[src/rtl/neuron_accumulator.sv]
// rtl/neuron_accumulator.sv - exact sign-magnitude product accumulator with bias, optional ReLU and saturation
module neuron_accumulator #(
   parameter int n         = 32,
   parameter int intbits   = 12,
   parameter int fracbits  = 20,
   parameter int MAX_TERMS = 16,
   parameter int RELU      = 0
) (
   input  logic         clk,
   input  logic         rst_n,
   input  logic         in_valid,
   output logic         in_ready,
   input  logic [n-1:0] in_product,
   input  logic         in_ovf,
   input  logic         in_last,
   input  logic [n-1:0] bias,
   output logic         out_valid,
   input  logic         out_ready,
   output logic [n-1:0] out_result,
   output logic         out_ovf
);
   localparam int G    = $clog2(MAX_TERMS + 1);
   localparam int ACCW = n + G + 1;

   // The Q split only documents the format; the datapath never looks at it.
   if (intbits + fracbits != n) begin : g_q_format_non_canonical
   end

   typedef enum logic [1:0] {ACCUM, BIAS, DONE} state_t;

   state_t                 state;
   logic signed [ACCW-1:0] acc;
   logic [G-1:0]           count;
   logic                   sticky;

   logic                   accept;
   logic signed [ACCW-1:0] biased_sum;
   logic signed [ACCW-1:0] abs_sum;
   logic                   sum_neg;
   logic                   too_big;
   logic [n-1:0]           res_word;
   logic                   res_ovf;

   function automatic logic signed [ACCW-1:0] conv(input logic [n-1:0] x);
      logic signed [ACCW-1:0] mag;
      mag = $signed({{(G + 2){1'b0}}, x[n-2:0]});
      return x[n-1] ? -mag : mag;
   endfunction

   assign accept = in_valid & in_ready;

   always_comb begin
      biased_sum = acc + conv(bias);
      sum_neg    = biased_sum[ACCW-1];
      abs_sum    = sum_neg ? -biased_sum : biased_sum;
      too_big    = |abs_sum[ACCW-1:n-1];
      res_word   = '0;
      res_ovf    = sticky;
      if (RELU != 0 && sum_neg) begin
         res_word = '0;
      end else if (too_big) begin
         res_word = {sum_neg, {(n - 1){1'b1}}};
         res_ovf  = 1'b1;
      end else begin
         res_word = {sum_neg, abs_sum[n-2:0]};
      end
   end

   always_ff @(posedge clk or negedge rst_n) begin
      if (!rst_n) begin
         state      <= ACCUM;
         acc        <= '0;
         count      <= '0;
         sticky     <= 1'b0;
         in_ready   <= 1'b0;
         out_valid  <= 1'b0;
         out_result <= '0;
         out_ovf    <= 1'b0;
      end else begin
         case (state)
            ACCUM: begin
               in_ready <= 1'b1;
               if (accept) begin
                  acc <= acc + conv(in_product);
                  // Past MAX_TERMS the guard bits no longer cover the sum, so flag it.
                  if (count == G'(MAX_TERMS)) begin
                     sticky <= 1'b1;
                  end else begin
                     count  <= count + 1'b1;
                     sticky <= sticky | in_ovf;
                  end
                  if (in_last) begin
                     in_ready <= 1'b0;
                     state    <= BIAS;
                  end
               end
            end
            BIAS: begin
               acc        <= biased_sum;
               out_result <= res_word;
               out_ovf    <= res_ovf;
               out_valid  <= 1'b1;
               state      <= DONE;
            end
            DONE: begin
               if (out_ready) begin
                  acc       <= '0;
                  count     <= '0;
                  sticky    <= 1'b0;
                  out_valid <= 1'b0;
                  in_ready  <= 1'b1;
                  state     <= ACCUM;
               end
            end
            default: begin
               state <= ACCUM;
            end
         endcase
      end
   end
endmodule

[config.mk]
export PLATFORM = asap7
export DESIGN_NAME = neuron_accumulator
export DESIGN_NICKNAME = d
export VERILOG_FILES = /design/src/rtl/neuron_accumulator.sv
export SDC_FILE = /design/constraint.sdc
export NUM_CORES = 1
export LEC_CHECK = 0
export ABC_AREA = 1
export BUFFER_PORTS_ARGS = -buffer_cell BUFx2_ASAP7_75t_R
export CELL_PAD_IN_SITES_DETAIL_PLACEMENT = 1
export CELL_PAD_IN_SITES_GLOBAL_PLACEMENT = 1
export CORE_UTILIZATION = 25
export CORNER = TC
export CTS_CLUSTER_SIZE = 12
export DETAILED_ROUTE_END_ITERATION = 6
export PLACE_DENSITY_LB_ADDON = 0.1
export SLEW_MARGIN = 40
export SYNTH_ARGS = -nofsm -noshare
export SYNTH_HDL_FRONTEND = slang
export SYNTH_SLANG_ARGS = --single-unit
export TNS_END_PERCENT = 100
[constraint.sdc]
# times in ps, capacitances in fF
create_clock -name clk -period 885 [get_ports clk]
set_input_delay 265.5 -clock clk [delete_from_list [all_inputs] [get_ports clk]]
set_output_delay 265.5 -clock clk [all_outputs]
set_load 5 [all_outputs]
After elaboration in Yosys (flattened, before gate mapping) --
Cells that the tools add are included.
Word-level totals: input bits 70, register bits after elaboration 81, output and inout port bits 35
Operators by class: muxes and demuxes 25, add/sub/neg operators 6, bitwise operators 2, reductions and logical operators 11, equality and inequality tests 7
Operator list (count):
- two-way mux 38 bit | 5
- one-hot mux 38 bit (3 select lines) | 1
- adder 38 bit | 2
- negator 31 -> 38 bit | 2
- negator 38 bit | 1
- two-way mux 31 bit | 1
- two-way mux 5 bit | 3
- one-hot mux 5 bit (2 select lines) | 1
- AND reduction 3 bit | 3
- inequality test 2 bit, second input constant | 4
- two-way mux 1 bit | 7
- OR reduction 7 bit | 1
- two-way mux 2 bit | 3
- one-hot mux 1 bit (2 select lines) | 3
- one-hot mux 2 bit (3 select lines) | 1
- adder 5 x 1 -> 5 bit, second input constant | 1
- == test 5 bit, second input constant | 1
- AND reduction 2 bit | 2
- AND reduction 4 bit | 1
- nonzero test 2 bit | 2
- nonzero test 3 bit | 1
- == test 2 x 1 -> 1 bit, second input constant | 1
- == test 2 bit, second input constant | 1
- zero test 2 bit | 1
- 2 further kinds | 2

Longest topological paths before layout --
Gate-level depths: netlist of the first run.
depth after elaboration 7, depth in mapped cells 30, gate-level depth less buffers 28

Worst setup path before layout of the first run --
OpenSTA, ideal clock, no wires.
kind input-to-reg, from input bias[31], to register out_ovf, setup time 24.8 ps, stages on the path 26, arrival time 878.4 ps, required time 860.2 ps, setup slack -18.2 ps, path through INVx2 -> BUFx3 -> NAND2x1 -> OAI21x1 -> INVx2 -> FAx1 -> NOR2x1 -> INVx1 -> NOR2x1 -> OAI21x1 -> NOR2x1 -> OAI21x1 -> NOR2x1 -> NAND3x1 -> NOR2x2 -> NAND3x1 -> NOR2x2 -> NAND3x2 -> NOR3x2 -> AOI21x1 -> XOR2x1 -> NOR2x1 -> NAND2x1 -> NOR2x2 -> BUFx12f -> AOI21x1
On the way: cells in the longest elaborated chain, start to end 6
RTL lines:
- start, declared | RTL line 16 | input logic [n-1:0] bias,
- two-way mux 38 bit * | RTL line 47 | return x[n-1] ? -mag : mag;
- adder 38 bit * | RTL line 53 | biased_sum = acc + conv(bias);
- negator 38 bit | RTL line 55 | abs_sum = sum_neg ? -biased_sum : biased_sum;
- two-way mux 38 bit * | RTL line 55
- OR reduction 7 bit * | RTL line 56 | too_big = |abs_sum[ACCW-1:n-1];
- two-way mux 1 bit * | RTL line 61 | end else if (too_big) begin
- end signal, assigned | RTL line 101 | out_ovf <= res_ovf;
- end, declared | RTL line 20 | output logic out_ovf
Every way passes the cells marked *; elsewhere a longest branch is shown, timed or not. A chain may end at the register's enable or synchronous reset.

Final worst setup path of the first run --
from input bias[2], to register out_result[2]
On the way: cells in the longest elaborated chain, start to end 7
RTL lines:
- negator 31 -> 38 bit | RTL line 47
- two-way mux 38 bit * | RTL line 47
- adder 38 bit * | RTL line 53
- negator 38 bit | RTL line 55
- two-way mux 38 bit * | RTL line 55
- OR reduction 7 bit | RTL line 56
- two-way mux 31 bit * | RTL line 61
- end signal, assigned | RTL line 100 | out_result <= res_word;
- end, declared | RTL line 19 | output logic [n-1:0] out_result,
Marks and branches as above.

==> results of run 1 <==
## stage by stage
stage	cell area (um2)	power, mW	setup TNS [ps]
after floorplan	230	1.56	0
after global placement	271	2.00	-800
after detailed placement	272	2.02	-856
after CTS	275	2.12	0
after global routing	275	2.20	0
final	275	2.09	0
## power groups by stage
stage / sequential, mW / clock, mW / combinational [mW]
final: 0.225 / 0.0940 / 1.77
after detailed placement: 0.229 / 0 / 1.79
after global placement: 0.228 / 0 / 1.77
after floorplan: 0.210 / 0 / 1.35
after global routing: 0.230 / 0.101 / 1.87
after CTS: 0.226 / 0.0973 / 1.79
## cells by family after synthesis
| family | count (synthesis) | share of synthesized area |
|---|---|---|
| buffers and inverters | 421 | 0.0943 |
| AO/OA/AOI/OAI | 612 | 0.305 |
| other | 1 | 0.000193 |
| flip-flops | 81 | 0.136 |
| AND/OR/NAND/NOR | 845 | 0.371 |
| XOR/XNOR | 124 | 0.0880 |
| adder cells (fa/ha/maj) | 8 | 0.00529 |
## layer usage
| metal | part of all wire | wire [um] |
|---|---|---|
| M5 | 0.011 | 73 |
| M2 | 0.49 | 3300 |
| M7 | 0 | 0 |
| M3 | 0.46 | 3120 |
| M6 | 0 | 0 |
| M4 | 0.034 | 226 |
## synth_stat cells (all sizes together) (2+ instances only)
library cell,number,area [um2]
DFFASRHQN,81,30.7
NAND2,304,28.3
OA211,3,0.350
FA,2,0.408
OAI21,209,24.4
AO221,2,0.292
AOI21,213,24.8
OR4,2,0.204
NOR3,27,4.86
OA21,57,5.82
AND2,69,6.04
AND5,3,0.350
XNOR2,22,3.53
NAND3,49,8.12
OA22,7,1.02
INV,368,16.4
AO21,92,8.05
AOI22,20,2.92
AND3,31,2.71
OR2,11,0.962
AO32,3,0.350
NOR2,329,30.6
AOI211,4,0.700
XOR2,102,16.4
OR3,16,1.40
MAJ,6,0.787
AND4,4,0.408
BUF,53,4.93
## sequential cells by signal, summed over array words and instances (netlist names)
register and count:
acc 38, sticky 1, in_ready 1, out_result 32, out_ovf 1, out_valid 1
state 2, count 5
## final timing paths
path / to / startpoint / cells past startpoint / slack [ps]
max in group asynchronous: acc[30]$_DFFE_PN0P_ / rst_n / 3 / 539
max reg2reg: out_result[2]$_DFFE_PN0P_ / acc[0]$_DFFE_PN0P_ / 23 / 242
min in group asynchronous: out_valid$_DFFE_PN0P_ / rst_n / 1 / 216
min reg2reg: in_ready$_DFFE_PN0P_ / in_ready$_DFFE_PN0P_ / 1 / 57
max: out_result[2]$_DFFE_PN0P_ / bias[2] / 29 / 41
min: in_ready$_DFFE_PN0P_ / in_ready$_DFFE_PN0P_ / 1 / 57
## worst max-delay path, delay by kind of cell
family / cells / cell delay [ps]
buffers and inverters: 7 / 141
AOI/OAI and AO/OA: 7 / 127
xor gates and xnor gates: 1 / 25
and+or+nand+nor: 14 / 305
## final cells by class
type / count / area, um2
clock buffers: 9 / 1.57
clock inverters: 7 / 0.773
fillers: 5474 / 625
inverters: 368 / 16.5
multi-input cells: 1589 / 174
flip-flops and latches: 81 / 30.7
well taps: 278 / 8.11
tie cells: 81 / 3.54
repair buffers: 445 / 39.7
==> results by stage, run 1 <==
Timing:
- Setup repair after global routing left no endpoint under its margin.
- The post-layout minimum cycle time is roughly 840 ps.
- Timing would allow up to 1180 MHz.
- The max-slew violation total from the final report came to 0.
- The number of hold violations in the final report is 0.
- Across all hold checks on the routed design, the worst slack comes to 57.4 ps.
- The worst clock skew on the final layout is 5.25 ps.
- The headroom to the max-slew limit is 0.483.
- At the pin with the least slew margin, the transition time is 165 ps.
- The count of final setup violators is 0.
- Dividing the final minimum period by the clock period gives 0.954.
- The smallest setup slack after layout is between 40 and 50 ps.

Clock tree:
- The number of CTS-inserted buffers is 9.
- Clock-pin slew was measured on the worst setup and hold paths at approximately 20 ps.
- The total of cells resized after clock tree synthesis is 0.
- Post-CTS timing repair inserted 0 buffers for setup.
- The cell at the root of the clock tree is BUFx8.
- Clock tree synthesis found a total of approximately 80 sinks.
- The longest clock path from root to sink contains 2 buffers.
- The CTS tree is built.
- The H-tree depth is 3.
- Hold repair after CTS inserted 0 buffers.
- The clock insertion delay at the later pin of the skew report is 63 ps.

Die:
- The die covers around 1000 um2.
- The floorplan die width is around 32 um.
- For this configuration, the core starts out at a cell density of 0.251.
- For this design the top-level I/O count stands at 105.
- The cell row count is 111.
- The height of the die is 32.1 um.
- In this run the standard cell core region covers around 900 um2.

Drt:
- The pre-antenna-repair detailed-routing pass consisted of 3 iterations.
- Summed over all layers, the routed wires come to 6.71 mm.
- The remaining antenna violation count is 0.
- The total via count after detailed routing is between 15000 and 20000.
- Dividing the detail-routed via count by the number of cells gives roughly 6.4.
- The final routed DRC violation total is 0.
- Dividing the detail-routed wire length by the instance count gives 2.35 um.
- In this run, the number of DRC markers left after iteration 0 of detailed routing was 218.

Worst hold path:
- The worst hold path belongs to the class flop to flop.

Global route:
- Entering global routing, the biggest net connects 62 pins.
- For this run the aggregate overflow at the end of global routing stands at 0.
- In the global route stage, M2 resource usage came out at 0.211.
- The M3 routing resource usage after global routing is 0.154.
- The M4 track demand over resource is 0.0113.
- Across every metal layer, demand over resource in global routing totals 0.0796.
- The first global-routing pass estimated 10.1 mm of wire.
- The global routing stage identified its most utilized layer as M2.
- The via count of the first global-routing pass is 17800.

Critical path:
- The library cell contributing the largest single delay on the critical path is NOR2x1.
- The endpoint class of the critical path is a flop.
- In this run the worst path has a maximum fanout of 15.
- The startpoint kind of the worst setup timing path is an input pin.
- The worst endpoint data arrival time is 886 ps.
- The required time of the critical path is 927 ps.
- The kind of critical path is input pin to flop.
- The delay contributed by the slowest stage of the critical path is a little over 30 ps.

Logic synthesis:
- The cell count after synthesis is 2092.
- The synthesized netlist occupies a cell area of 226 um2.
- For this run, the register share of the synthesized area comes to 0.136.
- The total of flip-flops plus latches after synthesis is 81.
- For this run, the number of Yosys warnings is 1.
- The number of distinct library cells after synthesis is 42.
- Counting flops with an async set or reset pin after synthesis yields a share of 1.00.
- In this run the mean area of a mapped cell was 0.108 um2.
- For this run, the leading register cell type out of synthesis is DFFASRHQNx1.

Cells and area:
- The number of nets in the final layout is approximately 2600.
- For this run, the number of standard cells in the final layout without fillers is 2858.
- The layout cell share with drive strength beyond 1 is 0.320.
- In the layout the commonest cells are INVx1 (349), BUFx3 (309), NOR2x1 (298).
- The share of the core filled with cells is 0.306.
- From synthesis to final layout, the design area changed by 21.7%.
- 0 antenna diodes ended up in the layout.
- The most common cell after layout, fill and taps aside is INVx1.

Place:
- The number of placed instances, taps included, is 2840.
- Timing analysis after detailed placement gives a worst setup slack of -32.8 ps.
- The port buffer count is 104.
- Routability-driven placement finished with a final weighted congestion of 0.567.
- The detailed-placement wirelength estimate is 6.01 mm.

Pwr:
- The total power divided by cell area is 7610 nW/um2.
- The highest ir drop seen on vdd is 0.00150 V.
- In this run the static leakage power is 209 nW.
- The sequential fraction of design power is 0.108.
- The net switching power is between 1 and 1.5 mW.
- The part of the total power dissipated in the clock network is 0.045.
- The cell-internal power is 978 uW.
- The share of total power dissipated in combinational logic is 0.847.
- Of the total power, the share spent switching nets is 0.532.

Outcome:
- The flow ran to the end, and the final reports show no timing, DRC or antenna violations.

Job:
- The tool flagged a number of max-cap violations equal to 0.
Power figures use the tool's default switching activity.
==> run 2, diff against run 1 <==
Settings changed: ABC_AREA 1 to unset.
==> run 2 against run 1 <==
  * The run now ends with negative setup slack unresolved
  * Final area is 0.87% lower
  * Via count rose by 4.9%
  * Register-to-register slack worse by 100 ps
  * Power grew 15%
==> results by stage, run 2 <==
Clock tree:
- Counting the buffers created by CTS gives 9.
- The cell at the root of the clock tree is BUFx8.
- The clock reaches the later pin of the worst-skew pair after 61 ps.
- The clock passes through at most 2 buffers.
- The CTS tree is built.
- The H-tree was split into 3 levels.
- The clock net in this run drives a total of 81 sinks.
- The post-CTS clock slew at the launch and capture registers of the worst setup and hold paths is 20 ps.

Place:
- In this run, placement finished with an instance count of 2512.
- The post-detailed-placement cell area is 265 um2.
- Routability-driven placement finished with a final weighted congestion of 0.577.
- The port buffer count is 104.
- The detailed-placement wirelength estimate is 5.91 mm.
- The pre-CTS worst setup slack is -66.8 ps.

Logic synthesis:
- By count the netlist is led by XNOR2x2 (196), INVx1 (129), BUFx2 (106).
- XNOR2x2 is the most common cell in the netlist.
- The total of flip-flops plus latches after synthesis is 81.
- The post-synthesis async set-or-reset flop share is 1.00.
- The number of distinct library cells after synthesis is 47.
- The fraction of synthesized cell area taken by the top area cell type is 0.143.
- The cell area that synthesis handed to floorplanning was ~220 um2.
- Of the synthesized area, sequential elements account for 0.140.
- For this run, the number of Yosys warnings is 1.
- For this run, the leading register cell type out of synthesis is DFFASRHQNx1.
- The dominant cell type by area after synthesis is XNOR2x2.
- Each instance of the synthesized netlist takes up on average 0.123 um2.
- Counting every instance in the synthesized netlist gives 1784.
- After synthesis, the cell types taking the most area are XNOR2x2 (14%), DFFASRHQNx1 (14%), OA21x2 (4.8%).

Global route:
- The via count of the first global-routing pass is 17700.
- The overall fraction of global-route tracks in use is 0.0839.
- The first global-routing pass estimated 10.4 mm of wire.
- The largest net degree at the start of global routing is 52.
- For this run the aggregate overflow at the end of global routing stands at 0.

Cells and area:
- In the final layout, the share of cells above drive strength 1 is 0.538.
- Compared with the post-synthesis result, the final layout area differs by 24.3%.
- In the layout the commonest cells are BUFx3 (376), XNOR2x2 (196), INVx1 (128).
- After the flow finishes, the layout carries non-filler instances totaling around 2600.
- The number of nets in the final layout is 2352.
- The register bank with the most flops is acc.
- The fill cell instance count of the final layout is 5050.
- 0 antenna diodes ended up in the layout.
- The most common cell after layout, fill and taps aside is BUFx3.
- The largest registers in the layout are acc: 38 flops, out_result: 32 flops, count: 5 flops.
- The register with the most flip-flops in the layout has 38 of them.
- At the end of the flow the core is filled with cells to 0.313.
- The finished cells cover 273 um2.

Critical path:
- The startpoint kind of the worst setup timing path is an input pin.
- The required time of the critical path is 937 ps.
- Along the worst path, the maximum fanout reaches 22.
- The startpoint of the lowest-slack register-to-register path is acc[6]$_DFFE_PN0P_.
- The worst register-to-register path ends at out_result[27]$_DFFE_PN0P_.
- The timing startpoint of the critical path is bias[7].
- The worst setup path is captured at a flop.
- The endpoint of the worst setup timing path is out_result[27]$_DFFE_PN0P_.
- The setup check on the worst reg-to-reg path leaves a slack of approximately 140 ps.
- Counting cells, the worst reg-to-reg path comes to 19.
- Data on the critical path arrives at its endpoint at roughly 940 ps.
- The kind of critical path is input pin to flop.

Timing:
- For this run, the top clock speed supported by timing is 1120 MHz.
- Setup violations remaining at the end of the flow were counted as 27.
- Setup repair after global routing could not meet its margin everywhere.
- Setup total negative slack on the finished layout was measured at -117 ps.
- The worst clock skew on the final layout is 4.78 ps.
- The max-slew violation total from the final report is 0.
- The final hold slack is 68.3 ps.
- The final clock period utilization by the worst path is 1.01.
- The worst pin sits at a relative slew slack of 0.461.
- The number of hold violations in the final report is 0.
- The smallest clock period supported by the final layout is computed as 891 ps.
- The transition time at the pin with the least slew margin is 173 ps.
- The smallest setup slack after layout is -6.24 ps.

Drt:
- The number of detailed-route iterations in the first pass is 4.
- The total via count after detailed routing is 19200.
- Using the TritonRoute via totals, the vias-per-cell ratio works out to about 7.5.
- For this block, the initial DRC count from the detailed router was around 400.
- Summed over all layers, the routed wires come to 7.15 mm.
- In this run the remaining antenna-violating nets after routing total 0.
- In the routed design, unresolved DRC markers number 0.
- After detailed routing, the average wire length per cell comes to 2.80 um.

Die:
- The cell row count is 109.
- The floorplan die area is 1000 um2.
- In this run the horizontal extent of the chip is 31.6 um.
- The height of the die is 31.6 um.
- The region available for standard cell placement spans 871 um2.
- The effective utilization at floorplan is 0.252.
- The number of I/O pins is 105.

Pwr:
- The highest ir drop seen on vdd is 0.00211 V.
- In this run the static leakage power is 221 nW.
- In this run the power density over the cells is 8800 nW/um2.
- The overall power is approximately 2.4 mW.

Worst hold path:
- The worst min-delay path category is flop to flop.

Outcome:
- The flow ran to the end, but the final reports show violations.
- The checks that failed: negative setup slack.

Job:
- The max capacitance violation total is 0.
-- run 2: cell types whose count changed after synthesis, moves of 66 or more --
cell and change:
NOR2x1 -231, INVx1 -223, NAND2x1 -186, AOI21x1 -180
XNOR2x2 +174, OAI21x1 -168, OR4x1 +88, BUFx2 +66
OR3x1 +66
-- run 2: critical path, cell delays in order --
cell	delay, ps
BUFx2	17
OR5x1	52
BUFx3	31
OA21x2	32
XNOR2x2	33
XNOR2x2	44
OR5x1	44
OA21x2	29
NAND2x1	18
XNOR2x2	39
OR5x1	47
OR5x1	58
OR5x1	53
AND3x1	21
OR4x1	32
OR5x2	60
BUFx12f	30
OA22x2	29
-- run 2: timing repair --
action,4_1_cts,5_1_grt
endpoints found under the setup margin,0,32
setup buffers,0,19
hold buffers,0,0
resized for setup,0,39
-- run 2: kinds of logic (layout without fill, tap and decap cells) --
kind of cell	Yosys count	count (layout)	share of synthesized area
xor gates and xnor gates	235	235	0.172
DFF	81	81	0.140
and+or+nand+nor	676	676	0.296
buffers and inverters	246	667	0.0681
other	1	81	0.000199
AOI/OAI and AO/OA	506	506	0.300
adders and majority gates	39	39	0.0240
-- run 2: worst min path at each step --
stage / from / to / slack (ps) / depth (start not counted)
after floorplan: in_ready$_DFFE_PN0P_ / in_ready$_DFFE_PN0P_ / 66 / 2
after global placement: in_ready$_DFFE_PN0P_ / in_ready$_DFFE_PN0P_ / 70 / 2
after detailed placement: in_ready$_DFFE_PN0P_ / in_ready$_DFFE_PN0P_ / 69 / 2
after CTS: in_ready$_DFFE_PN0P_ / in_ready$_DFFE_PN0P_ / 69 / 2
after global routing: in_ready$_DFFE_PN0P_ / in_ready$_DFFE_PN0P_ / 73 / 2
final: in_ready$_DFFE_PN0P_ / in_ready$_DFFE_PN0P_ / 68 / 2
-- run 2: area by class of cell --
class	instances	area [um2]	share of cell area
timing repair buffer	522	47.9	0.176
multi-input combinational	1456	174	0.639
sequential	81	30.7	0.113
tie	81	3.54	0.0130
clock buffer	10	1.78	0.00652
tap	273	7.96	0.0292
inverter	129	5.66	0.0207
clock inverter	6	0.802	0.00294
-- run 2: metal layers --
metal	global-route usage	wire length, um	vias up
M2	0.223	3480	11100
M7	0	0	-
M5	0.0117	82	0
M3	0.161	3320	590
M1	-	-	7440
M6	0	0	0
M4	0.0106	270	57
-- run 2: report_power, final --
group          internal, mW  switching (mW)
combinational          1.09           0.943
sequential            0.175          0.0942
clock                0.0434          0.0519
==> run 3, diff against run 2 <==
Settings changed: CORE_UTILIZATION 25 to 45.
==> run 3 against run 2 <==
  * The run still ends with negative setup slack unresolved
  * Hold slack better by 1.5 ps
  * Via count down 0.73%
  * Register-to-register slack better by 4 ps
  * Flip-flop and latch count unchanged
  * Largest power group unchanged
  * Final area down 2.8%
  * Worst setup slack better by 5.3 ps
==> results by stage, run 3 (synthesis gave the netlist of run 2 again) <==
Die:
- The number of I/O pins is 105.
- The floorplan die width is 24.1 um.
- The floorplan die area is 580 um2.
- The initial utilization of the core area, before any placement, comes to 0.455.
- The total area inside the core boundary comes to around 480 um2.
- After floorplanning, the core was divided into ~80 placement rows.
- The die is 24.1 um tall.

Cells and area:
- The layout overhead on the synthesized area is 20.9%.
- The finished layout holds 2411 standard cells, fillers aside.
- The layout cell share with drive strength beyond 1 is 0.529.
- The register bank with the most flops is acc.
- The layout has 3620 filler cells.
- The register with the most flip-flops in the layout has 38 of them.
- The number of nets in the final layout is 2316.
- Leaving out fill and tap cells, the most frequent cells in the layout are BUFx3 (347), XNOR2x2 (196), INVx1 (128).
- In the final layout, the registers with the most flip-flops are acc: 38 flops, out_result: 32 flops, count: 5 flops.
- The number of diodes is 0.
- The most common cell after layout, fill and taps aside is BUFx3.

Timing:
- Measured against its own limit, the worst slew margin works out to 0.445.
- The smallest clock period supported by the final layout is computed as 886 ps.
- The achievable frequency is between 1000 and 1500 MHz.
- The count of final setup violators is 4.
- The worst clock skew on the final layout is 4.42 ps.
- The number of hold violations in the final report was 0.
- The final hold slack is 69.8 ps.
- Setup repair after global routing could not meet its margin everywhere.
- For the pin with the worst max-slew slack, the measured transition is around 180 ps.
- The final clock period utilization by the worst path is 1.00.
- The max-slew violation total from the final report is 0.
- The smallest setup slack after layout is -0.952 ps.

Place:
- The detailed-placement wirelength estimate is 5.05 mm.
- Including well taps, the total number of placed cells is 2377.
- Before CTS, the worst setup slack after placement is -59.6 ps.
- The routability congestion estimate is 0.599.
- The port buffer count is 104.

Job:
- The max capacitance violation total is 0.

Critical path:
- The worst endpoint data arrival time is between 900 and 1000 ps.
- The setup path with the least slack is of type input pin to flop.
- At the worst endpoint, the required time is between 900 and 1000 ps.
- The worst-case register-to-register setup slack is 141 ps.
- STA classifies the critical path startpoint as an input pin.
- Along the worst path, the maximum fanout reaches 8.
- The worst setup path is captured at a flop.

Global route:
- The largest net degree at the start of global routing is between 40 and 50.
- The via count of the first global-routing pass was roughly 18000.
- The global-route wire length before repair is 9.34 mm.
- The overall fraction of global-route tracks in use is 0.125.
- Summed over all layers, the global routing overflow is 0.

Drt:
- The detailed router finished its first iteration with roughly 380 violations.
- The average detailed-routed wire length per instance is 2.54 um.
- The ratio of routed vias to standard cells is just under 8.
- The total via count after detailed routing is 19100.
- The detail route stage leaves a number of antenna-violating nets equal to 0.
- After detailed routing, the number of remaining DRC violations is 0.
- The final layout contains routed wiring with a total length of 6.13 mm.
- The pre-antenna-repair detailed-routing pass consisted of 4 iterations.

Clock tree:
- TritonCTS built the clock tree.
- The H-tree depth is 3.
- The number of CTS-inserted buffers is 9.
- Clock-pin slew was measured on the worst setup and hold paths at about 18 ps.
- The number of buffers between clock root and the deepest sink is 2.
- Counting every sink on the clock net gives 81.
- The clock insertion delay at the later pin of the skew report is 61 ps.
- The quantity of hold-fixing buffers added after cts is 0.
- The cell at the root of the clock tree is BUFx8.

Pwr:
- The worst-case IR drop observed on VDD is 0.00730 V.
- The total power divided by cell area is around 9000 nW/um2.
- The analysis attributes to cell leakage a power of 215 nW.
- Summing internal, switching and leakage power gives 2.32 mW.

Worst hold path:
- The worst min-delay path category is flop to flop.

Outcome:
- The flow ran to the end, but the final reports show violations.
- The final reports fail on negative setup slack.
==> run 3: cell types whose count changed in the layout (fill, tap and decap cells not counted), sizes merged <==
cell,previous run,this run
BUF,532,496
CKINVDC,1,2
INV,134,133
==> run 3: path summary, 6_finish.rpt <==
check / startpoint / end / cells after the start
worst max-delay path: bias[2] / out_result[1]$_DFFE_PN0P_ / 20
worst min-delay path: out_valid$_DFFE_PN0P_ / out_valid$_DFFE_PN0P_ / 2
worst max register to register: acc[5]$_DFFE_PN0P_ / out_result[1]$_DFFE_PN0P_ / 18
worst min register to register: out_valid$_DFFE_PN0P_ / out_valid$_DFFE_PN0P_ / 2
max in group asynchronous: rst_n / acc[32]$_DFFE_PN0P_ / 2
min in group asynchronous: rst_n / acc[4]$_DFFE_PN0P_ / 1
==> run 3: metrics by stage <==
step | cell area (um2) | TNS, ps | utilization
2_1_floorplan | 224 | -1365 | -
3_3_place_gp | 259 | -1576 | 0.538
3_5_place_dp | 259 | -1830 | 0.538
4_1_cts | 262 | 0 | 0.544
5_1_grt | 265 | -61.7 | 0.550
6_report | 265 | -2.08 | 0.550
==> run 3: where the power goes <==
part / internal (mW) / switching, mW
Clock: 0.0443 / 0.0504
Combinational: 1.05 / 0.911
Sequential: 0.175 / 0.0915
==> run 3: critical path: stages <==
cell     delay, ps
BUFx4f          15
OR5x1           57
BUFx6f          29
OA211x2         33
AO21x1          33
OR3x1           41
OR5x1           50
OA21x2          28
BUFx3           21
AO21x1          28
BUFx3           24
NAND2x1         16
XNOR2x2         39
OR3x1           27
OR5x1           51
AND3x1          20
OR4x1           33
OR5x2           64
BUFx6f          30
OA22x2          27
==> run 3: per-layer routing <==
metal	global-route usage	wire length (um)	vias to the layer above	share of wire
M7	0	0	-	0
M6	0	0	0	0
M5	0.0197	89	2	0.015
M4	0.0246	510	70	0.083
M3	0.252	2990	796	0.49
M2	0.310	2540	10800	0.41
M1	-	-	7369	-
==> run 3: cell type report <==
| cell class | instances | area (um2) | share of cell area |
|---|---|---|---|
| Multi-Input combinational cell | 1456 | 174 | 0.656 |
| Timing Repair Buffer | 486 | 43.6 | 0.165 |
| Sequential cell | 81 | 30.7 | 0.116 |
| Inverter | 129 | 5.66 | 0.0213 |
| Tap cell | 162 | 4.72 | 0.0178 |
| Tie cell | 81 | 3.54 | 0.0134 |
| Clock buffer | 10 | 1.78 | 0.00671 |
| Clock inverter | 6 | 1.11 | 0.00418 |
==> run 3: what timing repair did <==
action / in CTS / in global routing
setup endpoints to repair: 0 / 32
setup buffers: 0 / 10
gates resized for setup: 0 / 29
